This design was run with a modified .lib file in place of the original IHP SG13G2 PDK's. Gate delays, capacitances and power were changed (see the excerpt below), so these are not the results of the original IHP SG13G2. The PDK's .lef, .gds and wire RC files are unchanged.

File: src/rtl/mem_refill_arbiter_pkg.sv
// Shared definitions for the memory refill arbiter.
//   arb_state_e : arbiter FSM states
//   owner_e     : memory-port owner codes, driven on o_Owner
//   LINE_LOG2   : beat-index width for the default line size, used by the caches
//   beat_bits() : beat-index width for an arbitrary power-of-two line size
package mem_refill_arbiter_pkg;

  typedef enum logic [2:0] {
    IDLE    = 3'd0,
    I_READ  = 3'd1,
    D_READ  = 3'd2,
    D_WRITE = 3'd3,
    DONE    = 3'd4
  } arb_state_e;

  typedef enum logic [1:0] {
    OWN_NONE = 2'b00,
    OWN_I    = 2'b01,
    OWN_D    = 2'b10
  } owner_e;

  localparam int unsigned LINE_WORDS_DEF = 4;
  localparam int unsigned LINE_LOG2      = $clog2(LINE_WORDS_DEF);

  function automatic int unsigned beat_bits(input int unsigned words);
    return (words < 2) ? 1 : $clog2(words);
  endfunction

endpackage

File: src/rtl/mem_refill_arbiter_if.sv
// Bus bundle between the I-cache, D-cache, main memory and the refill arbiter.
//   slave  : arbiter view (cache/memory requests in, grants/data/requests out)
//   master : cache and memory side view
// Signal names follow the arbiter's port list (i_* into the arbiter, o_* out).
interface mem_refill_arbiter_if #(
  parameter int unsigned ADDR_W = 32,
  parameter int unsigned DATA_W = 32
);
  logic              i_ICache_Req;
  logic [ADDR_W-1:0] i_ICache_Addr;
  logic [DATA_W-1:0] o_ICache_Data;
  logic              o_ICache_Valid;
  logic              o_ICache_Done;

  logic              i_DCache_Req;
  logic              i_DCache_We;
  logic [ADDR_W-1:0] i_DCache_Addr;
  logic [DATA_W-1:0] i_DCache_WData;
  logic              o_DCache_WReady;
  logic [DATA_W-1:0] o_DCache_Data;
  logic              o_DCache_Valid;
  logic              o_DCache_Done;

  logic              o_Mem_Req;
  logic              o_Mem_We;
  logic [ADDR_W-1:0] o_Mem_Addr;
  logic [DATA_W-1:0] o_Mem_WData;
  logic              i_Mem_Ready;
  logic              i_Mem_RValid;
  logic [DATA_W-1:0] i_Mem_RData;

  logic              o_Busy;
  logic [1:0]        o_Owner;

  modport slave (
    input  i_ICache_Req, i_ICache_Addr,
    input  i_DCache_Req, i_DCache_We, i_DCache_Addr, i_DCache_WData,
    input  i_Mem_Ready, i_Mem_RValid, i_Mem_RData,
    output o_ICache_Data, o_ICache_Valid, o_ICache_Done,
    output o_DCache_WReady, o_DCache_Data, o_DCache_Valid, o_DCache_Done,
    output o_Mem_Req, o_Mem_We, o_Mem_Addr, o_Mem_WData,
    output o_Busy, o_Owner
  );

  modport master (
    output i_ICache_Req, i_ICache_Addr,
    output i_DCache_Req, i_DCache_We, i_DCache_Addr, i_DCache_WData,
    output i_Mem_Ready, i_Mem_RValid, i_Mem_RData,
    input  o_ICache_Data, o_ICache_Valid, o_ICache_Done,
    input  o_DCache_WReady, o_DCache_Data, o_DCache_Valid, o_DCache_Done,
    input  o_Mem_Req, o_Mem_We, o_Mem_Addr, o_Mem_WData,
    input  o_Busy, o_Owner
  );
endinterface

File: src/rtl/mem_refill_arbiter_beat_counter.sv
// Beat counter for one line transfer.
//   clk_i, rst_ni : clock, asynchronous active-low reset
//   clr_i         : synchronous clear (has priority over inc_i)
//   inc_i         : count one beat
//   cnt_o         : current count
//   last_o        : count == TERM-1 (the beat being handled is the final one)
//   full_o        : count == TERM (all beats handled)
module mem_refill_arbiter_beat_counter #(
  parameter int unsigned WIDTH = 3,
  parameter int unsigned TERM  = 4
) (
  input  logic             clk_i,
  input  logic             rst_ni,
  input  logic             clr_i,
  input  logic             inc_i,
  output logic [WIDTH-1:0] cnt_o,
  output logic             last_o,
  output logic             full_o
);
  logic [WIDTH-1:0] cnt_q, cnt_d;

  always_comb begin
    cnt_d = cnt_q;
    if (clr_i) begin
      cnt_d = '0;
    end else if (inc_i) begin
      cnt_d = cnt_q + 1'b1;
    end
  end

  always_ff @(posedge clk_i or negedge rst_ni) begin
    if (!rst_ni) begin
      cnt_q <= '0;
    end else begin
      cnt_q <= cnt_d;
    end
  end

  assign cnt_o  = cnt_q;
  assign last_o = (cnt_q == WIDTH'(TERM - 1));
  assign full_o = (cnt_q == WIDTH'(TERM));
endmodule

File: src/rtl/mem_refill_arbiter.sv
// Shares the single main-memory port between I-cache refills and D-cache
// refills / write-backs, one word request per beat, whole-line bursts.
//   i_Clk, i_Rst_n : clock, asynchronous active-low reset
//   bus            : cache request/response, memory beat and status signals
// Conflicting requests alternate via last_was_d so neither cache starves.
module mem_refill_arbiter
  import mem_refill_arbiter_pkg::*;
#(
  parameter int unsigned ADDR_W     = 32,
  parameter int unsigned DATA_W     = 32,
  parameter int unsigned LINE_WORDS = 4
) (
  input  logic                i_Clk,
  input  logic                i_Rst_n,
  mem_refill_arbiter_if.slave bus
);
  localparam int unsigned LW = beat_bits(LINE_WORDS);
  localparam int unsigned CW = LW + 1;

  arb_state_e         state_q, state_d;
  owner_e             owner_q, owner_d;
  logic               last_was_d_q, last_was_d_d;
  logic [ADDR_W-1:LW] base_q, base_d;

  logic               cnt_clr, iss_inc, rcv_inc;
  logic [CW-1:0]      iss_cnt, rcv_cnt;
  logic               iss_last, iss_full, rcv_last, rcv_full;
  logic [DATA_W-1:0]  rdata;
  logic [ADDR_W-1:0]  beat_addr;

  assign rdata = bus.i_Mem_RData;
  // Beat index occupies only the low bits, so it can never carry upward.
  assign beat_addr = {base_q, iss_cnt[LW-1:0]};

  mem_refill_arbiter_beat_counter #(.WIDTH(CW), .TERM(LINE_WORDS)) u_iss_cnt (
    .clk_i(i_Clk), .rst_ni(i_Rst_n), .clr_i(cnt_clr), .inc_i(iss_inc),
    .cnt_o(iss_cnt), .last_o(iss_last), .full_o(iss_full)
  );

  mem_refill_arbiter_beat_counter #(.WIDTH(CW), .TERM(LINE_WORDS)) u_rcv_cnt (
    .clk_i(i_Clk), .rst_ni(i_Rst_n), .clr_i(cnt_clr), .inc_i(rcv_inc),
    .cnt_o(rcv_cnt), .last_o(rcv_last), .full_o(rcv_full)
  );

  always_comb begin
    state_d             = state_q;
    owner_d             = owner_q;
    last_was_d_d        = last_was_d_q;
    base_d              = base_q;
    cnt_clr             = 1'b0;
    iss_inc             = 1'b0;
    rcv_inc             = 1'b0;
    bus.o_ICache_Data   = '0;
    bus.o_ICache_Valid  = 1'b0;
    bus.o_ICache_Done   = 1'b0;
    bus.o_DCache_WReady = 1'b0;
    bus.o_DCache_Data   = '0;
    bus.o_DCache_Valid  = 1'b0;
    bus.o_DCache_Done   = 1'b0;
    bus.o_Mem_Req       = 1'b0;
    bus.o_Mem_We        = 1'b0;
    bus.o_Mem_Addr      = '0;
    bus.o_Mem_WData     = '0;

    unique case (state_q)
      IDLE: begin
        if (bus.i_DCache_Req && (!bus.i_ICache_Req || !last_was_d_q)) begin
          owner_d      = OWN_D;
          last_was_d_d = 1'b1;
          base_d       = bus.i_DCache_Addr[ADDR_W-1:LW];
          cnt_clr      = 1'b1;
          state_d      = bus.i_DCache_We ? D_WRITE : D_READ;
        end else if (bus.i_ICache_Req) begin
          owner_d      = OWN_I;
          last_was_d_d = 1'b0;
          base_d       = bus.i_ICache_Addr[ADDR_W-1:LW];
          cnt_clr      = 1'b1;
          state_d      = I_READ;
        end
      end
      I_READ, D_READ: begin
        bus.o_Mem_Req  = !iss_full;
        bus.o_Mem_Addr = beat_addr;
        iss_inc        = !iss_full && bus.i_Mem_Ready;
        if (bus.i_Mem_RValid && !rcv_full) begin
          rcv_inc = 1'b1;
          if (state_q == I_READ) begin
            bus.o_ICache_Data  = rdata;
            bus.o_ICache_Valid = 1'b1;
          end else begin
            bus.o_DCache_Data  = rdata;
            bus.o_DCache_Valid = 1'b1;
          end
          if (rcv_last) begin
            state_d = DONE;
          end
        end
      end
      D_WRITE: begin
        bus.o_Mem_Req       = 1'b1;
        bus.o_Mem_We        = 1'b1;
        bus.o_Mem_Addr      = beat_addr;
        bus.o_Mem_WData     = bus.i_DCache_WData;
        bus.o_DCache_WReady = bus.i_Mem_Ready;
        iss_inc             = bus.i_Mem_Ready;
        if (bus.i_Mem_Ready && iss_last) begin
          state_d = DONE;
        end
      end
      DONE: begin
        // Requests are not looked at here, so a Req still high from the
        // finished line cannot be granted a second time.
        bus.o_ICache_Done = (owner_q == OWN_I);
        bus.o_DCache_Done = (owner_q == OWN_D);
        owner_d           = OWN_NONE;
        state_d           = IDLE;
      end
      default: begin
        state_d = IDLE;
        owner_d = OWN_NONE;
      end
    endcase
  end

  always_ff @(posedge i_Clk or negedge i_Rst_n) begin
    if (!i_Rst_n) begin
      state_q      <= IDLE;
      owner_q      <= OWN_NONE;
      last_was_d_q <= 1'b0;
      base_q       <= '0;
    end else begin
      state_q      <= state_d;
      owner_q      <= owner_d;
      last_was_d_q <= last_was_d_d;
      base_q       <= base_d;
    end
  end

  assign bus.o_Busy  = (state_q != IDLE);
  assign bus.o_Owner = owner_q;
endmodule

File: src/flat_wrapper.sv
// flat-port wrapper written by rule: the top's interface ports become plain ports
module mem_refill_arbiter_flat import mem_refill_arbiter_pkg::*;
#(
  parameter int unsigned ADDR_W     = 32,
  parameter int unsigned DATA_W     = 32,
  parameter int unsigned LINE_WORDS = 4
)
  (i_Clk, i_Rst_n, bus_i_ICache_Req, bus_i_ICache_Addr, bus_i_DCache_Req, bus_i_DCache_We, bus_i_DCache_Addr, bus_i_DCache_WData, bus_i_Mem_Ready, bus_i_Mem_RValid, bus_i_Mem_RData, bus_o_ICache_Data, bus_o_ICache_Valid, bus_o_ICache_Done, bus_o_DCache_WReady, bus_o_DCache_Data, bus_o_DCache_Valid, bus_o_DCache_Done, bus_o_Mem_Req, bus_o_Mem_We, bus_o_Mem_Addr, bus_o_Mem_WData, bus_o_Busy, bus_o_Owner);
  mem_refill_arbiter_if #(.ADDR_W(ADDR_W), .DATA_W(DATA_W)) bus_i ();
  input  logic i_Clk;
  input  logic i_Rst_n;
  input wire logic [$bits(bus_i.i_ICache_Req)-1:0] bus_i_ICache_Req;
  input wire logic [$bits(bus_i.i_ICache_Addr)-1:0] bus_i_ICache_Addr;
  input wire logic [$bits(bus_i.i_DCache_Req)-1:0] bus_i_DCache_Req;
  input wire logic [$bits(bus_i.i_DCache_We)-1:0] bus_i_DCache_We;
  input wire logic [$bits(bus_i.i_DCache_Addr)-1:0] bus_i_DCache_Addr;
  input wire logic [$bits(bus_i.i_DCache_WData)-1:0] bus_i_DCache_WData;
  input wire logic [$bits(bus_i.i_Mem_Ready)-1:0] bus_i_Mem_Ready;
  input wire logic [$bits(bus_i.i_Mem_RValid)-1:0] bus_i_Mem_RValid;
  input wire logic [$bits(bus_i.i_Mem_RData)-1:0] bus_i_Mem_RData;
  output wire logic [$bits(bus_i.o_ICache_Data)-1:0] bus_o_ICache_Data;
  output wire logic [$bits(bus_i.o_ICache_Valid)-1:0] bus_o_ICache_Valid;
  output wire logic [$bits(bus_i.o_ICache_Done)-1:0] bus_o_ICache_Done;
  output wire logic [$bits(bus_i.o_DCache_WReady)-1:0] bus_o_DCache_WReady;
  output wire logic [$bits(bus_i.o_DCache_Data)-1:0] bus_o_DCache_Data;
  output wire logic [$bits(bus_i.o_DCache_Valid)-1:0] bus_o_DCache_Valid;
  output wire logic [$bits(bus_i.o_DCache_Done)-1:0] bus_o_DCache_Done;
  output wire logic [$bits(bus_i.o_Mem_Req)-1:0] bus_o_Mem_Req;
  output wire logic [$bits(bus_i.o_Mem_We)-1:0] bus_o_Mem_We;
  output wire logic [$bits(bus_i.o_Mem_Addr)-1:0] bus_o_Mem_Addr;
  output wire logic [$bits(bus_i.o_Mem_WData)-1:0] bus_o_Mem_WData;
  output wire logic [$bits(bus_i.o_Busy)-1:0] bus_o_Busy;
  output wire logic [$bits(bus_i.o_Owner)-1:0] bus_o_Owner;
  assign bus_i.i_ICache_Req = bus_i_ICache_Req;
  assign bus_i.i_ICache_Addr = bus_i_ICache_Addr;
  assign bus_i.i_DCache_Req = bus_i_DCache_Req;
  assign bus_i.i_DCache_We = bus_i_DCache_We;
  assign bus_i.i_DCache_Addr = bus_i_DCache_Addr;
  assign bus_i.i_DCache_WData = bus_i_DCache_WData;
  assign bus_i.i_Mem_Ready = bus_i_Mem_Ready;
  assign bus_i.i_Mem_RValid = bus_i_Mem_RValid;
  assign bus_i.i_Mem_RData = bus_i_Mem_RData;
  assign bus_o_ICache_Data = bus_i.o_ICache_Data;
  assign bus_o_ICache_Valid = bus_i.o_ICache_Valid;
  assign bus_o_ICache_Done = bus_i.o_ICache_Done;
  assign bus_o_DCache_WReady = bus_i.o_DCache_WReady;
  assign bus_o_DCache_Data = bus_i.o_DCache_Data;
  assign bus_o_DCache_Valid = bus_i.o_DCache_Valid;
  assign bus_o_DCache_Done = bus_i.o_DCache_Done;
  assign bus_o_Mem_Req = bus_i.o_Mem_Req;
  assign bus_o_Mem_We = bus_i.o_Mem_We;
  assign bus_o_Mem_Addr = bus_i.o_Mem_Addr;
  assign bus_o_Mem_WData = bus_i.o_Mem_WData;
  assign bus_o_Busy = bus_i.o_Busy;
  assign bus_o_Owner = bus_i.o_Owner;
  mem_refill_arbiter #(.ADDR_W(ADDR_W), .DATA_W(DATA_W), .LINE_WORDS(LINE_WORDS)) u_core (.i_Clk(i_Clk), .i_Rst_n(i_Rst_n), .bus(bus_i));
endmodule
File: config.mk
export PLATFORM = ihp-sg13g2
export DESIGN_NAME = mem_refill_arbiter_flat
export DESIGN_NICKNAME = d
export VERILOG_FILES = /design/src/rtl/mem_refill_arbiter_pkg.sv /design/src/rtl/mem_refill_arbiter_if.sv /design/src/rtl/mem_refill_arbiter_beat_counter.sv /design/src/rtl/mem_refill_arbiter.sv /design/src/flat_wrapper.sv
export SDC_FILE = /design/constraint.sdc
export NUM_CORES = 1
export LEC_CHECK = 0
export ABC_AREA = 1
export ABC_CLOCK_PERIOD_IN_PS = 3600
export BUFFER_PORTS_ARGS = -buffer_cell sg13g2_buf_2
export CORE_UTILIZATION = 30
export DETAILED_ROUTE_END_ITERATION = 10
export GPL_TIMING_DRIVEN = 0
export HOLD_SLACK_MARGIN = 0.08
export LIB_FILES = /design/modified/sg13g2_stdcell_typ_1p20V_25C.lib
export PLACE_DENSITY = 0.67
export REMOVE_ABC_BUFFERS = 1
export SYNTH_ARGS = -nofsm -noshare
export SYNTH_HDL_FRONTEND = slang
export SYNTH_SLANG_ARGS = --single-unit
export TNS_END_PERCENT = 1
File: constraint.sdc
create_clock -name i_Clk -period 3.6 [get_ports i_Clk]
set_input_delay 0.36 -clock i_Clk [delete_from_list [all_inputs] [get_ports i_Clk]]
set_output_delay 0.36 -clock i_Clk [all_outputs]
set_load 0.005 [all_outputs]
File: ihp-sg13g2_excerpts/config.mk
# Some lines of ihp-sg13g2/config.mk
# The design's config.mk overrides what is set with ?=.
export DONT_USE_CELLS += \
sg13g2_lgcp_1 \
sg13g2_sighold \
sg13g2_slgcp_1 \
sg13g2_dfrbp_2
export IO_PLACER_V ?= Metal2
export IO_PLACER_H ?= Metal3
export CORE_MARGIN ?= 17.5
export PLACE_DENSITY ?= 0.65
export MIN_ROUTING_LAYER    ?= Metal2
export MAX_ROUTING_LAYER    ?= Metal5
File: ihp-sg13g2_excerpts/tech.lef
# Some lines of ihp-sg13g2/lef/sg13g2_tech.lef
LAYER Metal1
  TYPE ROUTING ;
  DIRECTION HORIZONTAL ;
  PITCH 0.42 ;
  WIDTH 0.16 ;
END Metal1
LAYER Metal2
  TYPE ROUTING ;
  DIRECTION VERTICAL ;
  PITCH 0.48 ;
  WIDTH 0.20 ;
END Metal2
LAYER Metal3
  TYPE ROUTING ;
  DIRECTION HORIZONTAL ;
  PITCH 0.42 ;
  WIDTH 0.20 ;
END Metal3
LAYER Metal4
  TYPE ROUTING ;
  DIRECTION VERTICAL ;
  PITCH 0.48 ;
  WIDTH 0.20 ;
END Metal4
LAYER Metal5
  TYPE ROUTING ;
  DIRECTION HORIZONTAL ;
  PITCH 0.42 ;
  WIDTH 0.20 ;
END Metal5
# Some lines of ihp-sg13g2/lef/sg13g2_stdcell.lef
SITE CoreSite
  CLASS CORE ;
  SIZE 0.48 BY 3.78 ;
END CoreSite
File: ihp-sg13g2_excerpts/setRC.tcl
# Some lines of ihp-sg13g2/setRC.tcl
# Resistance in kohm and capacitance in pF, per um of wire. Final timing uses extracted values instead.
set_layer_rc -layer Metal2 -resistance 2.53519E-03 -capacitance 1.69121E-04
set_layer_rc -layer Metal3 -resistance 1.54329E-03 -capacitance 1.82832E-04
set_layer_rc -layer Metal4 -resistance 6.31424E-04 -capacitance 1.66454E-04
set_layer_rc -layer Metal5 -resistance 6.84051E-04 -capacitance 8.57431E-05
set_wire_rc -signal -resistance 2.07259E-03 -capacitance 1.73072E-04
set_wire_rc -clock -resistance 2.48603E-03 -capacitance 1.44812E-04
File: ihp-sg13g2_excerpts/modified/cells.lib
/* Modified .lib (not the original IHP SG13G2 values) */
/* An excerpt, not the whole library; the values are the modified ones that the flow read. Cells:
   for some kinds of gate, the type with the most instances after synthesis of run 1. It also covers
   part of the worst setup path after layout of run 1. Delay tables are given for some arcs of that
   path, cut to the rows and columns near its slews and loads. The other tables are samples, cut to
   their first index points. Everything else is left out. */
/* /design/modified/sg13g2_stdcell_typ_1p20V_25C.lib (modified) */
library (sg13g2_stdcell_typ_1p20V_25C) {
  delay_model : table_lookup;
  capacitive_load_unit (1,pf);
  leakage_power_unit : "1pW";
  time_unit : "1ns";
  voltage_unit : "1V";
  nom_voltage : 1.2;
  power_lut_template (POWER_7x7ds1) {
    variable_1 : input_transition_time;
    variable_2 : total_output_net_capacitance;
  }
  lu_table_template (TIMING_DELAY_7x7ds1) {
    variable_1 : input_net_transition;
    variable_2 : total_output_net_capacitance;
  }
  power_lut_template (passive_POWER_7x1ds1) {
    variable_1 : input_transition_time;
  }
  cell (sg13g2_a21oi_2) {
    area : 14.5152;
    cell_leakage_power : 286.183;
    pin (Y) {
      direction : "output";
      function : "!((A1*A2)+B1)";
      max_capacitance : 0.6;
      timing () {
        related_pin : "A1";
        timing_sense : negative_unate;
        timing_type : combinational;
        cell_rise (TIMING_DELAY_7x7ds1) {
          index_1 ("0.0186, 0.0966, 0.174");
          index_2 ("0.001, 0.0468");
          values ( \
            "0.0610456, 0.255284", \
            "0.096236, 0.301577", \
            "0.114743, 0.34037" \
          );
        }
      }
    }
    pin (A1) {
      direction : "input";
      capacitance : 0.00738256;
    }
    pin (A2) {
      direction : "input";
      capacitance : 0.00772196;
    }
    pin (B1) {
      direction : "input";
      capacitance : 0.00716294;
    }
  }
  cell (sg13g2_buf_1) {
    area : 7.2576;
    pin (X) {
      direction : "output";
      function : "A";
      max_capacitance : 0.3;
      timing () {
        related_pin : "A";
        timing_sense : positive_unate;
        timing_type : combinational;
        cell_rise (TIMING_DELAY_7x7ds1) {
          index_1 ("0.0186, 0.0966, 0.174, 0.3294, 0.6408, 1.263");
          index_2 ("0.001, 0.0234, 0.039, 0.0648");
          values ( \
            "0.0750484, 0.174126, 0.239925, 0.348537", \
            "0.125291, 0.225334, 0.291241, 0.399682", \
            "0.15672, 0.257876, 0.323658, 0.432281", \
            "0.200691, 0.306083, 0.371741, 0.479873", \
            "0.259805, 0.376002, 0.441097, 0.549092", \
            "0.339389, 0.47591, 0.540887, 0.64802" \
          );
        }
      }
    }
    pin (A) {
      direction : "input";
      capacitance : 0.00330455;
    }
  }
  cell (sg13g2_buf_8) {
    area : 23.5872;
    cell_leakage_power : 768.886;
    pin (X) {
      direction : "output";
      function : "A";
      max_capacitance : 2.4;
    }
    pin (A) {
      direction : "input";
      capacitance : 0.012506;
    }
  }
  cell (sg13g2_dfrbpq_1) {
    area : 48.9888;
    cell_leakage_power : 459.464;
    pin (Q) {
      direction : "output";
      function : "IQ";
      max_capacitance : 0.3;
      timing () {
        related_pin : "CLK";
        timing_sense : non_unate;
        timing_type : rising_edge;
        cell_fall (TIMING_DELAY_7x7ds1) {
          index_1 ("0.0186, 0.0966");
          index_2 ("0.001, 0.0234");
          values ( \
            "0.215999, 0.292765", \
            "0.268652, 0.345594" \
          );
        }
      }
    }
    pin (CLK) {
      direction : "input";
      capacitance : 0.00271429;
      internal_power () {
        rise_power (passive_POWER_7x1ds1) {
          index_1 ("0.0186, 0.0966");
          values ( \
            "0.0106049, 0.0102341" \
          );
        }
      }
    }
    pin (D) {
      direction : "input";
      capacitance : 0.00139123;
    }
    pin (RESET_B) {
      direction : "input";
      capacitance : 0.00498493;
    }
    ff (IQ,IQN) {
      clear : "RESET_B'";
      clocked_on : "CLK";
      next_state : "D";
    }
  }
  cell (sg13g2_inv_1) {
    area : 5.4432;
    cell_leakage_power : 68.6735;
    pin (Y) {
      direction : "output";
      function : "!(A)";
      max_capacitance : 0.3;
      internal_power () {
        related_pin : "A";
        rise_power (POWER_7x7ds1) {
          index_1 ("0.0186, 0.0966, 0.174");
          index_2 ("0.001, 0.0234, 0.039");
          values ( \
            "0.00136653, 0.00175728, 0.0017519", \
            "0.00136613, 0.00153977, 0.00160876", \
            "0.00153126, 0.00148964, 0.00153131" \
          );
        }
      }
    }
    pin (A) {
      direction : "input";
      capacitance : 0.00278143;
    }
  }
  cell (sg13g2_inv_2) {
    area : 7.2576;
    pin (Y) {
      direction : "output";
      function : "!(A)";
      max_capacitance : 0.6;
      timing () {
        related_pin : "A";
        timing_sense : negative_unate;
        timing_type : combinational;
        cell_rise (TIMING_DELAY_7x7ds1) {
          index_1 ("0.0966, 0.174");
          index_2 ("0.001, 0.0468");
          values ( \
            "0.0319803, 0.12038", \
            "0.0392602, 0.1521" \
          );
        }
      }
    }
    pin (A) {
      direction : "input";
      capacitance : 0.00550463;
    }
  }
  cell (sg13g2_nand2_1) {
    area : 7.2576;
    cell_leakage_power : 92.62;
    pin (Y) {
      direction : "output";
      function : "!(A*B)";
      max_capacitance : 0.3;
      internal_power () {
        related_pin : "B";
        rise_power (POWER_7x7ds1) {
          index_1 ("0.0186, 0.0966");
          index_2 ("0.001, 0.0234");
          values ( \
            "0.00276214, 0.00297105", \
            "0.00254612, 0.00277829" \
          );
        }
      }
    }
    pin (A) {
      direction : "input";
      capacitance : 0.00427118;
    }
    pin (B) {
      direction : "input";
      capacitance : 0.00440762;
    }
  }
  cell (sg13g2_nand3_1) {
    area : 9.072;
    pin (Y) {
      direction : "output";
      function : "!(A*B*C)";
      max_capacitance : 0.3;
      timing () {
        related_pin : "A";
        timing_sense : negative_unate;
        timing_type : combinational;
        cell_fall (TIMING_DELAY_7x7ds1) {
          index_1 ("0.174, 0.3294, 0.6408");
          index_2 ("0.001, 0.0234");
          values ( \
            "0.0753572, 0.22205", \
            "0.0951685, 0.273862", \
            "0.123946, 0.353486" \
          );
        }
      }
    }
    pin (A) {
      direction : "input";
      capacitance : 0.00426206;
    }
    pin (B) {
      direction : "input";
      capacitance : 0.00445405;
    }
    pin (C) {
      direction : "input";
      capacitance : 0.00440917;
    }
  }
  cell (sg13g2_nor4_1) {
    area : 10.8864;
    cell_leakage_power : 90.7832;
    pin (Y) {
      direction : "output";
      function : "!(A+B+C+D)";
      max_capacitance : 0.3;
      timing () {
        related_pin : "A";
        timing_sense : negative_unate;
        timing_type : combinational;
        cell_rise (TIMING_DELAY_7x7ds1) {
          index_1 ("0.0186, 0.0966, 0.174");
          index_2 ("0.001, 0.0234, 0.039");
          values ( \
            "0.143679, 0.474426, 0.701803", \
            "0.17504, 0.506755, 0.734706", \
            "0.195935, 0.530698, 0.759101" \
          );
        }
      }
    }
    pin (A) {
      direction : "input";
      capacitance : 0.00391264;
    }
    pin (B) {
      direction : "input";
      capacitance : 0.00393393;
    }
    pin (C) {
      direction : "input";
      capacitance : 0.00389375;
    }
    pin (D) {
      direction : "input";
      capacitance : 0.00371069;
    }
  }
  cell (sg13g2_o21ai_1) {
    area : 9.072;
    cell_leakage_power : 87.3816;
    pin (Y) {
      direction : "output";
      function : "!((A1+A2)*B1)";
      max_capacitance : 0.3;
      timing () {
        related_pin : "A1";
        timing_sense : negative_unate;
        timing_type : combinational;
        cell_rise (TIMING_DELAY_7x7ds1) {
          index_1 ("0.0186, 0.0966");
          index_2 ("0.001, 0.0234, 0.039");
          values ( \
            "0.062831, 0.210209, 0.311125", \
            "0.0896274, 0.24067, 0.341852" \
          );
        }
      }
    }
    pin (A1) {
      direction : "input";
      capacitance : 0.00492246;
    }
    pin (A2) {
      direction : "input";
      capacitance : 0.00487728;
    }
    pin (B1) {
      direction : "input";
      capacitance : 0.00468606;
    }
  }
  cell (sg13g2_xnor2_1) {
    area : 14.5152;
    cell_leakage_power : 216.191;
    pin (Y) {
      direction : "output";
      function : "!(A^B)";
      max_capacitance : 0.3;
      timing () {
        related_pin : "A";
        timing_sense : non_unate;
        timing_type : combinational;
        cell_rise (TIMING_DELAY_7x7ds1) {
          index_1 ("0.0186, 0.0966");
          index_2 ("0.001, 0.0234, 0.039");
          values ( \
            "0.055484, 0.190143, 0.281874", \
            "0.0835766, 0.222955, 0.315057" \
          );
        }
      }
    }
    pin (A) {
      direction : "input";
      capacitance : 0.00590288;
    }
    pin (B) {
      direction : "input";
      capacitance : 0.00534273;
    }
  }
}
(results with the modified .lib)
Word level (Yosys, flattened, before mapping):

Index checks and enable logic that the tools add are counted.

* register bits: 42
* output and inout port bits: 138
* input bits: 135

* equal/unequal tests: 14
* add/sub/neg operators: 2
* reduce and logical (&&, ||, !) cells: 19
* mux-type cells: 43
* bitwise operators: 1

Operators with widths (count)
* $mux W32: 8
* $mux W30: 2
* $mux W3: 9
* $mux W1: 18
* $eq A3 B2 Y1 const B: 4
* $eq A3 B3 Y1 const B: 3
* $pmux W3 S3: 1
* $add A3 B1 Y3 const B: 2
* $ne A2 B1 Y1 const B: 3
* $reduce_bool A2 Y1: 3
* $logic_and A1 B1 Y1: 4
* $logic_not A1 Y1: 4
* $mux W2: 2
* $pmux W1 S2: 2
* $pmux W2 S2: 1
* $reduce_and A2 Y1: 2
* $reduce_and A4 Y1: 1
* $eq A3 B1 Y1 const B: 1
* $logic_not A3 Y1: 1
* $ne A3 B2 Y1 const B: 1
* $reduce_bool A3 Y1: 1
* $reduce_or A3 Y1: 1
* $eq A2 B1 Y1 const B: 1
* $eq A2 B2 Y1 const B: 1
* other kinds (3): 3

Depth between registers and ports, before layout:

Gate-level depths: netlist of run 1.

* depth in word-level cells: 7
* depth in mapped cells: 11

Hierarchy:

Synthesis of run 1 repeated with hierarchy kept, for this count alone.

* cells, all modules: 602
* area total of the unflattened synthesis: 6196.2 um^2

Modules (own cells, without submodules)
* mem_refill_arbiter: instances 1, sequential area each 1763.6 um^2, area each 5608.3 um^2, cells each 556
* mem_refill_arbiter_beat_counter: instances 2, sequential area each 147.0 um^2, area each 293.9 um^2, cells each 23

Worst setup path before layout of run 1:

No wires, ideal clock.

* path kind: register to output
* start: register u_core.u_rcv_cnt.cnt_q[1], in the netlist u_core.u_rcv_cnt.cnt_o[1]
* end: output port bus_o_ICache_Data[10]
* path slack: 2049 ps
* path buffers: 2
* required time: 3240 ps
* arrival: 1191 ps
* cell stages (with the launch flop): 8
* cells stage by stage: dfrbpq_1 > nor2_2 > a21oi_2 > nor2b_2 > buf_8 > buf_16 > nand2_2 > inv_2

* cells in the longest elaborated chain, start to end: 5

RTL lines
* start: declaration: line mem_refill_arbiter_beat_counter.sv:20 `logic [WIDTH-1:0] cnt_q, cnt_d;`
* start signal: assignment: line mem_refill_arbiter_beat_counter.sv:35 `cnt_q <= cnt_d;`
* $eq A3 B3 Y1: line mem_refill_arbiter_beat_counter.sv:41 `assign full_o = (cnt_q == WIDTH'(TERM));`
* $logic_not A1 Y1: line mem_refill_arbiter.sv:85 `if (bus.i_Mem_RValid && !rcv_full) begin`
* $logic_and A1 B1 Y1: line mem_refill_arbiter.sv:85
* $mux W32: line mem_refill_arbiter.sv:85
* $mux W32: line mem_refill_arbiter.sv:65 `unique case (state_q)`
* end: declaration: line flat_wrapper.sv:21 `output wire logic [$bits(bus_i.o_ICache_Data)-1:0] bus_o_ICache_Data;`

Every way passes these cells.

Worst setup path after layout of run 1:

* start: register u_core.state_q[1]
* end: register u_core.base_q[22] (netlist name)

* cells in the longest elaborated chain, start to end: 2

RTL lines
* start: declaration: line mem_refill_arbiter.sv:20 `arb_state_e state_q, state_d;`
* start signal: assignment: line mem_refill_arbiter.sv:132 `state_q <= state_d;`
* $logic_not A3 Y1: line mem_refill_arbiter.sv:65
* $reduce_and A2 Y1 (no source line)
* end signal: assignment: line mem_refill_arbiter.sv:135 `base_q <= base_d;`
* end: declaration: line mem_refill_arbiter.sv:23 `logic [ADDR_W-1:LW] base_q, base_d;`

Every way passes these cells.
A chain may end at the register's enable or synchronous reset.

Use of the excerpt's cells after synthesis of run 1:

Instances and area
* nand2_1: count 150, area 1088.6 um^2
* inv_1: count 112, area 609.6 um^2
* nand3_1: count 71, area 644.1 um^2
* dfrbpq_1: count 42, area 2057.5 um^2
* inv_2: count 33, area 239.5 um^2
* buf_8: count 14, area 330.2 um^2
* o21ai_1: count 11, area 99.8 um^2
* xnor2_1: count 2, area 29.0 um^2
* nor4_1: count 2, area 21.8 um^2
* a21oi_2: count 1, area 14.5 um^2
* types not in the excerpt (11): count 92, area 1019.7 um^2
* all cells: count 530, area 6154.4 um^2

Cell delays on the worst setup path of the routed design of run 1:

Extracted parasitics: loads include the wires, and delays are computed at the effective capacitance, not at the whole load.

* path kind: register to register
* launch clock arrival: 0.3093 ns

Arc by arc
* dfrbpq_1: pins CLK to Q, edge in and out rise to fall, wire delay to the input 0.0000 ns, slew at the input 0.0468 ns, load capacitance 0.0226 pF, arc delay 0.3090 ns
* inv_2: pins A to Y, edge in and out fall to rise, wire delay to the input 0.0003 ns, slew at the input 0.1072 ns, load capacitance 0.0164 pF, arc delay 0.0638 ns
* nand3_1: pins B to Y, edge in and out rise to fall, wire delay to the input 0.0001 ns, slew at the input 0.0514 ns, load capacitance 0.0133 pF, arc delay 0.1234 ns
* inv_2: pins A to Y, edge in and out fall to rise, wire delay to the input 0.0001 ns, slew at the input 0.1146 ns, load capacitance 0.0286 pF, arc delay 0.0901 ns
* nand2b_2: pins B to Y, edge in and out rise to fall, wire delay to the input 0.0004 ns, slew at the input 0.0777 ns, load capacitance 0.0037 pF, arc delay 0.0443 ns
* buf_1: pins A to X, edge in and out fall to fall, wire delay to the input 0.0000 ns, slew at the input 0.0307 ns, load capacitance 0.0368 pF, arc delay 0.2156 ns
* buf_1: pins A to X, edge in and out fall to fall, wire delay to the input 0.0008 ns, slew at the input 0.1798 ns, load capacitance 0.0635 pF, arc delay 0.3833 ns
* buf_1: pins A to X, edge in and out fall to fall, wire delay to the input 0.0006 ns, slew at the input 0.3030 ns, load capacitance 0.0598 pF, arc delay 0.4080 ns
* inv_4: pins A to Y, edge in and out fall to rise, wire delay to the input 0.0016 ns, slew at the input 0.2876 ns, load capacitance 0.0035 pF, arc delay 0.0456 ns
* buf_1: pins A to X, edge in and out rise to rise, wire delay to the input 0.0000 ns, slew at the input 0.0449 ns, load capacitance 0.0263 pF, arc delay 0.2033 ns
* buf_1: pins A to X, edge in and out rise to rise, wire delay to the input 0.0002 ns, slew at the input 0.1706 ns, load capacitance 0.0541 pF, arc delay 0.3853 ns
* buf_1: pins A to X, edge in and out rise to rise, wire delay to the input 0.0011 ns, slew at the input 0.3396 ns, load capacitance 0.0536 pF, arc delay 0.4344 ns
* nand3_1: pins A to Y, edge in and out rise to fall, wire delay to the input 0.0011 ns, slew at the input 0.3372 ns, load capacitance 0.0083 pF, arc delay 0.1543 ns
* nand3_1: pins B to Y, edge in and out fall to rise, wire delay to the input 0.0001 ns, slew at the input 0.1205 ns, load capacitance 0.0029 pF, arc delay 0.0606 ns

* arrival: 3.2370 ns
* required time: 3.7490 ns
* path slack: 0.5120 ns

(results with the modified .lib)
==> run summary, run 1 <==
The flow ran to the end, and the final reports show no timing, DRC or antenna violations. The placeable core region came out at 19940 um2. The worst-case IR drop observed on VDD is 5.921 mV.

The maximum buffer depth of the clock tree came out at 2. The ratio of routed vias to standard cells is 4.652. The sum of routed wire length over all layers is 20520 um. After synthesis, the netlist uses 21 different library cells.

The area overhead of the layout relative to synthesis is 40.39%. The number of clock buffers added by TritonCTS is 9. After clock tree synthesis, the clock-pin slew on the worst setup and hold paths is 50 ps. The sequential share of power came out at 0.383. The area after detailed placement is 8395 um2. The count of buffering cells on the critical path with inverters included came out at 9.

The number of nets in the layout is 968. For this run, the total global-route usage over all layers was measured as 0.08194. The arrival time at the worst endpoint is 3240 ps. Leaving out fill and tap cells, the most frequent cells in the layout are 268 x buf_2, 150 x nand2_1, 118 x inv_1, 71 x nand3_1, 53 x buf_1.

The final standard cell area without fillers is 8640 um2. The number of antenna-violating nets in the routed design is 0. The highest net fanout along the worst path is 8.

The final setup skew is 5.376 ps. The die covers 31770 um2. Entering global routing, the biggest net connects 9 pins. The first-pass iteration count of the detailed router came out at 4. The share of Yosys cell area claimed by the top area cell type is 0.3343.

The standard-cell row count is 37. In this run the power density over the cells is 300.1 nW/um2. Summed over all cells, the static leakage comes to 541.4 nW. Gates resized during post-CTS repair numbered 0. The boundary pin count is 273. The weighted congestion reported at the end of routability-driven placement is 0.5743.

The mean post-synth cell area came out at 11.61 um2. The clock tree from TritonCTS is done. The synthesized design spends more area on one cell type than any other, namely dfrbpq_1. The count of fill cells added during filler insertion is 1309. The total global routing overflow is 0. The clock sink count is 42. The post-CTS setup buffer count came out at 0.

The global-route wire length before repair came out at 28840 um. In the final layout, the share of cells above drive strength 1 is 0.4146. For the worst setup path, the data required time is 3750 ps.

The maximum level of the CTS H-tree came out at 3. The die outline width came out at 178.2 um. The slowest stage of the critical path is the buf_1 cell. The achievable clock frequency is 0.3238 GHz.

Of the total power, combinational logic draws 0.496. The worst pin sits at a relative slew slack of 0.8077. Max-cap violations in this run came to 0. The final count of pins violating max slew is 0. The synthesized cell area is 6154 um2. After detailed routing, the number of remaining DRC violations is 0.

In the post-synthesis netlist, the biggest area contributors are dfrbpq_1 33%, nand2_1 18%, nand3_1 10%, inv_1 9.9%, buf_8 5.4%. The sequential element share of the synthesized area came out at 0.3343. The kind of capture point of the worst setup path is a flop. The final critical path time including I/O delays and setup came out at 3088 ps. The share of the clock period used by the worst path after layout is 0.8578.

In this run the power spent charging and discharging nets is 1.006 mW. The maximum single-stage delay on the critical path came out at 430 ps. Across the placement rows, the number of tap cells is 0. After synthesis the netlist holds a flip-flop and latch count of 42. The max-fanout violation count came out at 0. The category of the most critical setup path is flop to flop. The signal on the critical path passes through inv_2, nand3_1, inv_2, nand2b_2, buf_1, buf_1, buf_1, inv_4, buf_1, buf_1, buf_1, nand3_1, nand3_1.

The reg2reg setup slack is 510 ps. Setup total negative slack on the finished layout was measured at 0 ps. Setup repair after global routing left no endpoint under its margin. The number of violations reported at the end of detailed-routing iteration 0 is 187. The clock insertion delay at the later pin of the skew report is 310 ps. Cell internal power was estimated by the tool at 1.587 mW. The clock group share of total power is 0.121. The hold buffer count at CTS is 0. The kind of cell with the highest combined delay on the critical path is buffers and inverters. The initial antenna violation count came out at 0. The total setup violations reported at the end of the flow is 0.

The most common cell after layout, fill and taps aside is buf_2. The switching share of total power came out at 0.3878. The type of the most critical hold path is input pin to flop.

At the pin with the least slew margin, the transition time is 482.2 ps. The number of port buffers came out at 268. The number of hold-slack violations in the final timing report came out at 0. The utilization after layout is 0.4333.

For this run, the number of Yosys warnings is 1. The number of diodes is 0. The cell repeated most along the worst path is buf_1. The total vias in the final route came out at 3894.

The starting density of the core came out at 0.3087. The via count of the first global-routing pass is 4011. The library cell used as clock root buffer is buf_8. The post-detailed-placement half-perimeter wirelength is 17440 um. The vertical die dimension came out at 178.2 um. The type of origin of the critical path is a flop. The wire length per cell after detailed routing is 24.51 um.

In the synthesized netlist, the number of instances is 530.
[path summary, 6_finish.rpt]
check                                                 from                                    end  cells after the start
min reg2reg                u_core.last_was_d_q$_DFFE_PN0P_        u_core.last_was_d_q$_DFFE_PN0P_                      2
min                                  bus_i_DCache_Addr[18]          u_core.base_q[18]$_DFFE_PN0P_                      3
max reg2reg                  u_core.state_q[1]$_DFFE_PN0P_          u_core.base_q[22]$_DFFE_PN0P_                     13
max                          u_core.state_q[1]$_DFFE_PN0P_          u_core.base_q[22]$_DFFE_PN0P_                     13
min in group asynchronous                          i_Rst_n  u_core.u_iss_cnt.cnt_o[2]$_DFFE_PN0P_                      2
max in group asynchronous                          i_Rst_n          u_core.base_q[20]$_DFFE_PN0P_                      3
[cell families after synthesis]
family                 after synthesis  synth area share
flip-flops                          42            0.3343
XOR/XNOR                             2          0.004717
buffers and inverters              177            0.2367
AND/OR/NAND/NOR                    297            0.4057
AO/OA/AOI/OAI                       12           0.01857
[power groups by stage]
stage                     Clock, mW  Sequential, mW  Combinational (mW)
after floorplan                   0           0.983               0.743
after global placement            0           0.998                1.24
after global routing          0.340            1.01                1.42
after detailed placement          0            1.00                1.30
after CTS                     0.321           0.993                1.30
final                         0.313           0.994                1.29
[per-stage QoR]
stage	hold slack, ps	instances	setup slack, ps	total power [mW]
after detailed placement	386.7	822	279.6	2.298
after global placement	387.1	769	443.6	2.235
final	265.5	837	512.0	2.593
after CTS	250.5	837	480.1	2.617
after global routing	244.9	837	242.2	2.771
after floorplan	370.3	501	1312	1.726
[worst min-delay path: stages]
cell	delay (ps)
buf_2	90
nand2b_1	40
nand3_1	50
[Yosys cell counts]
cell type / count
xnor2_1: 2
buf_2: 12
nor2b_2: 1
inv_2: 33
nor2_1: 2
dfrbpq_1: 42
nand3_1: 71
nor4_1: 2
inv_1: 112
buf_8: 14
nand2_2: 30
buf_16: 3
o21ai_1: 11
nor2_2: 1
nand2_1: 150
nand2b_1: 33
inv_4: 3
nor2b_1: 1
nand4_1: 5
a21oi_2: 1
nand2b_2: 1
[metal layers]
metal | vias up | routed length, um | global-route usage
Metal5 | - | 0 | 0
Metal4 | 0 | 207 | 0
Metal3 | 28 | 11260 | 0.1532
Metal2 | 1695 | 9053 | 0.1756
Metal1 | 2171 | - | -
[sequential cells by signal, indices dropped and copies added, names as in the netlist]
register	flops
u_core.u_iss_cnt.cnt_o	3
u_core.last_was_d_q	1
u_core.bus.o_Owner	2
u_core.u_rcv_cnt.cnt_o	3
u_core.base_q	30
u_core.state_q	3
[cell type report]
| cell class | instances | area, um2 | share of cell area |
|---|---|---|---|
| repair buffers | 321 | 2816 | 0.3259 |
| multi-input cells | 311 | 2640 | 0.3055 |
| flip-flops and latches | 42 | 2058 | 0.2381 |
| inverters | 148 | 881.8 | 0.1021 |
| clock buffers | 9 | 212.3 | 0.02457 |
| clock inverters | 6 | 32.66 | 0.003780 |
Note: power is estimated with default switching activity, not from simulation.
==> run 2: changes to the inputs <==
- ABC_CLOCK_PERIOD_IN_PS: 3600 -> 3100
- clock period: 3.6 -> 3.1 ns (I/O delays scaled with it)
(results with the modified .lib)
==> run summary, run 2 (synthesis gave the netlist of run 1 again) <==
The number of port buffers is 268. After layout, the design draws a total of 3.014 mW. Once detail routing completed, the nets flagged for antenna violations numbered 0. During tapcell insertion the tool placed 0 well taps. The maximum buffer depth of the clock tree came out at 2. The filler-free cell count of the finished design is 837. The initial utilization of the core area, before any placement, comes to 0.3087. After floorplanning, the core was divided into 37 placement rows. The total global routing track utilization is 0.08197. Across the routed clock network, the largest skew measured is 4.842 ps. The highest net fanout along the worst path came out at 8. For this run, design rule violations remaining after detail routing come to 0. The number of flip-flops under the largest register name came out at 30. The slew of the pin with the lowest slew margin is 482.2 ps.

The final critical path time including I/O delays and setup is 2869 ps. The number of hold-slack violations in the final timing report was 0. After floorplanning, the core was sized to cover 19940 um2. The worst setup path is of the flop to output pin kind. The sum of routed wire length over all layers came out at 20550 um.

In this run, CTS created clock tree buffers numbering 9. The H-tree was split into 3 levels. The total vias in the final route came out at 3898. The number of nets in the layout is 968.

Summed over all nets, wire length on Metal4 after detailed routing comes to 151 um. The layout cell share with drive strength beyond 1 came out at 0.4205. From synthesis to final layout, the design area changed by 40.54%.

The clock insertion delay at the later pin of the skew report is 310 ps. The wire length per cell after detailed routing came out at 24.56 um. STA classifies the critical path startpoint as a flop.

The count of fill cells added during filler insertion came out at 1307. The via count of the first global-routing pass is 4017. Of the total power, combinational logic draws 0.496. Clock-pin slew was measured on the worst setup and hold paths at 50 ps. The weighted congestion reported at the end of routability-driven placement came out at 0.5743. The peak supply drop is 6.857 mV.

The post-CTS setup buffer count is 0. Before antenna repair, the detailed router went through 4 iterations. Entering global routing, the biggest net connects 9 pins. The area of all sequential standard cells is 2058 um2. The clock drives 42 sinks.

Data on the critical path arrives at its endpoint at 2560 ps. u_core.base_q holds more flip-flops than any other register. The repair_antennas step left the layout with diodes totalling 0. The internal portion of total power came out at 1.847 mW. STA classifies the critical path endpoint as an output pin. Wire segments on Metal3 add up to 11230 um in the final route. The tree is rooted in a buf_8. The run finished with clean final reports.

The die is 178.2 um tall. TritonCTS built the clock tree. The total global routing overflow is 0. The type of the most critical hold path is input pin to flop. Leaving out fill and tap cells, the most frequent cells in the layout are 273 x buf_2, 150 x nand2_1, 118 x inv_1, 71 x nand3_1, 48 x buf_1.

Setup repair after global routing left no endpoint under its margin. The switching share of total power is 0.3871. The max-fanout violation count came out at 0.

The die outline width came out at 178.2 um. Detailed placement ended at an HPWL of 17440 um. Of the available clock period, the critical path in the final layout requires 0.9254. The library cell used most frequently in the layout, excluding fill and tap cells, is buf_2. The initial antenna violation count is 0. The length of routed wiring on Metal2 is 9167 um. The worst relative slew slack came out at 0.8077. The sequential share of power is 0.383. The power per unit of standard cell area is 348.5 nW/um2. The total die area came out at 31770 um2. Data on the critical path is required at its endpoint by 2790 ps. After the first detailed-routing iteration, the DRC count stood at 187. For this run, the top clock speed supported by timing is 0.3486 GHz. The leakage power figure came out at 541.8 nW.

The total setup violations reported at the end of the flow is 0. The ratio of routed vias to standard cells is 4.657. The boundary pin count is 273.

The hold buffer count at CTS came out at 0. The max-capacitance violation count is 0. The area of the multi-input gates came out at 2640 um2.

The final count of pins violating max slew is 0. The cell total after placement is 822. Routed signal wires occupy layers up through Metal4. The clock group share of total power is 0.121. The global-route wire length before repair came out at 28860 um. The analysis attributes to net switching a power of 1.167 mW.
[run 2: changes by cell type in the layout (fill, tap and decap cells not counted)]
cell and change:
buf_1 -5, buf_2 +5
[run 2: worst paths after layout]
check,from,end,slack (ps),cells past startpoint
min in group asynchronous,i_Rst_n,u_core.u_iss_cnt.cnt_o[2]$_DFFE_PN0P_,630,2
max in group asynchronous,i_Rst_n,u_core.base_q[20]$_DFFE_PN0P_,1850,3
worst max register to register,u_core.state_q[1]$_DFFE_PN0P_,u_core.base_q[22]$_DFFE_PN0P_,320,13
worst min-delay path,bus_i_DCache_Addr[18],u_core.base_q[18]$_DFFE_PN0P_,210,3
worst max-delay path,u_core.u_rcv_cnt.cnt_o[1]$_DFFE_PN0P_,bus_o_ICache_Data[20],230,9
worst min register to register,u_core.last_was_d_q$_DFFE_PN0P_,u_core.last_was_d_q$_DFFE_PN0P_,420,2
[run 2: power by group through the flow]
| stage | registers [mW] | clock network [mW] | logic, mW |
|---|---|---|---|
| 5_1_grt | 1.17 | 0.395 | 1.66 |
| 3_5_place_dp | 1.16 | 0 | 1.51 |
| 3_3_place_gp | 1.16 | 0 | 1.44 |
| 4_1_cts | 1.15 | 0.372 | 1.52 |
| 6_report | 1.15 | 0.365 | 1.50 |
| 2_1_floorplan | 1.14 | 0 | 0.863 |
[run 2: critical path, cell delays in order, from the launching register on]
cell and delay (ps):
dfrbpq_1 340, nor2_2 110, a21oi_2 190, nor2b_2 200
buf_1 250, buf_1 370, buf_1 530, nand2_2 100
inv_2 40, buf_2 120
[run 2: what timing repair did]
item                       4_1_cts  5_1_grt
hold endpoints to repair         0        0
resized for setup                2        3
setup endpoints to repair       11       16
[run 2: metal layers]
metal   global-route usage  up-vias
Metal4                   0        0
Metal3              0.1533       36
Metal5                   0        -
Metal2              0.1756     1690
Metal1                   -     2172
[run 2: cell type report]
class                           instances  area share
Sequential cell                        42      0.2379
Clock buffer                            9     0.02454
Inverter                              148      0.1020
Clock inverter                          6    0.003776
Timing Repair Buffer                  321      0.3266
Multi-Input combinational cell        311      0.3052
[run 2: per-stage QoR]
step	setup TNS (ps)	hold WS, ps	setup slack (ps)	area, um2	util
finish	0	214.7	231.4	8649	0.4338
global route	0	194.9	0.2616	8649	0.4338
CTS	0	200.5	73.70	8644	0.4335
detailed placement	-2431	386.7	-170.4	8395	0.4211
global placement	-12.69	387.1	-6.370	8011	0.4018
floorplan	0	370.3	861.8	5579	-
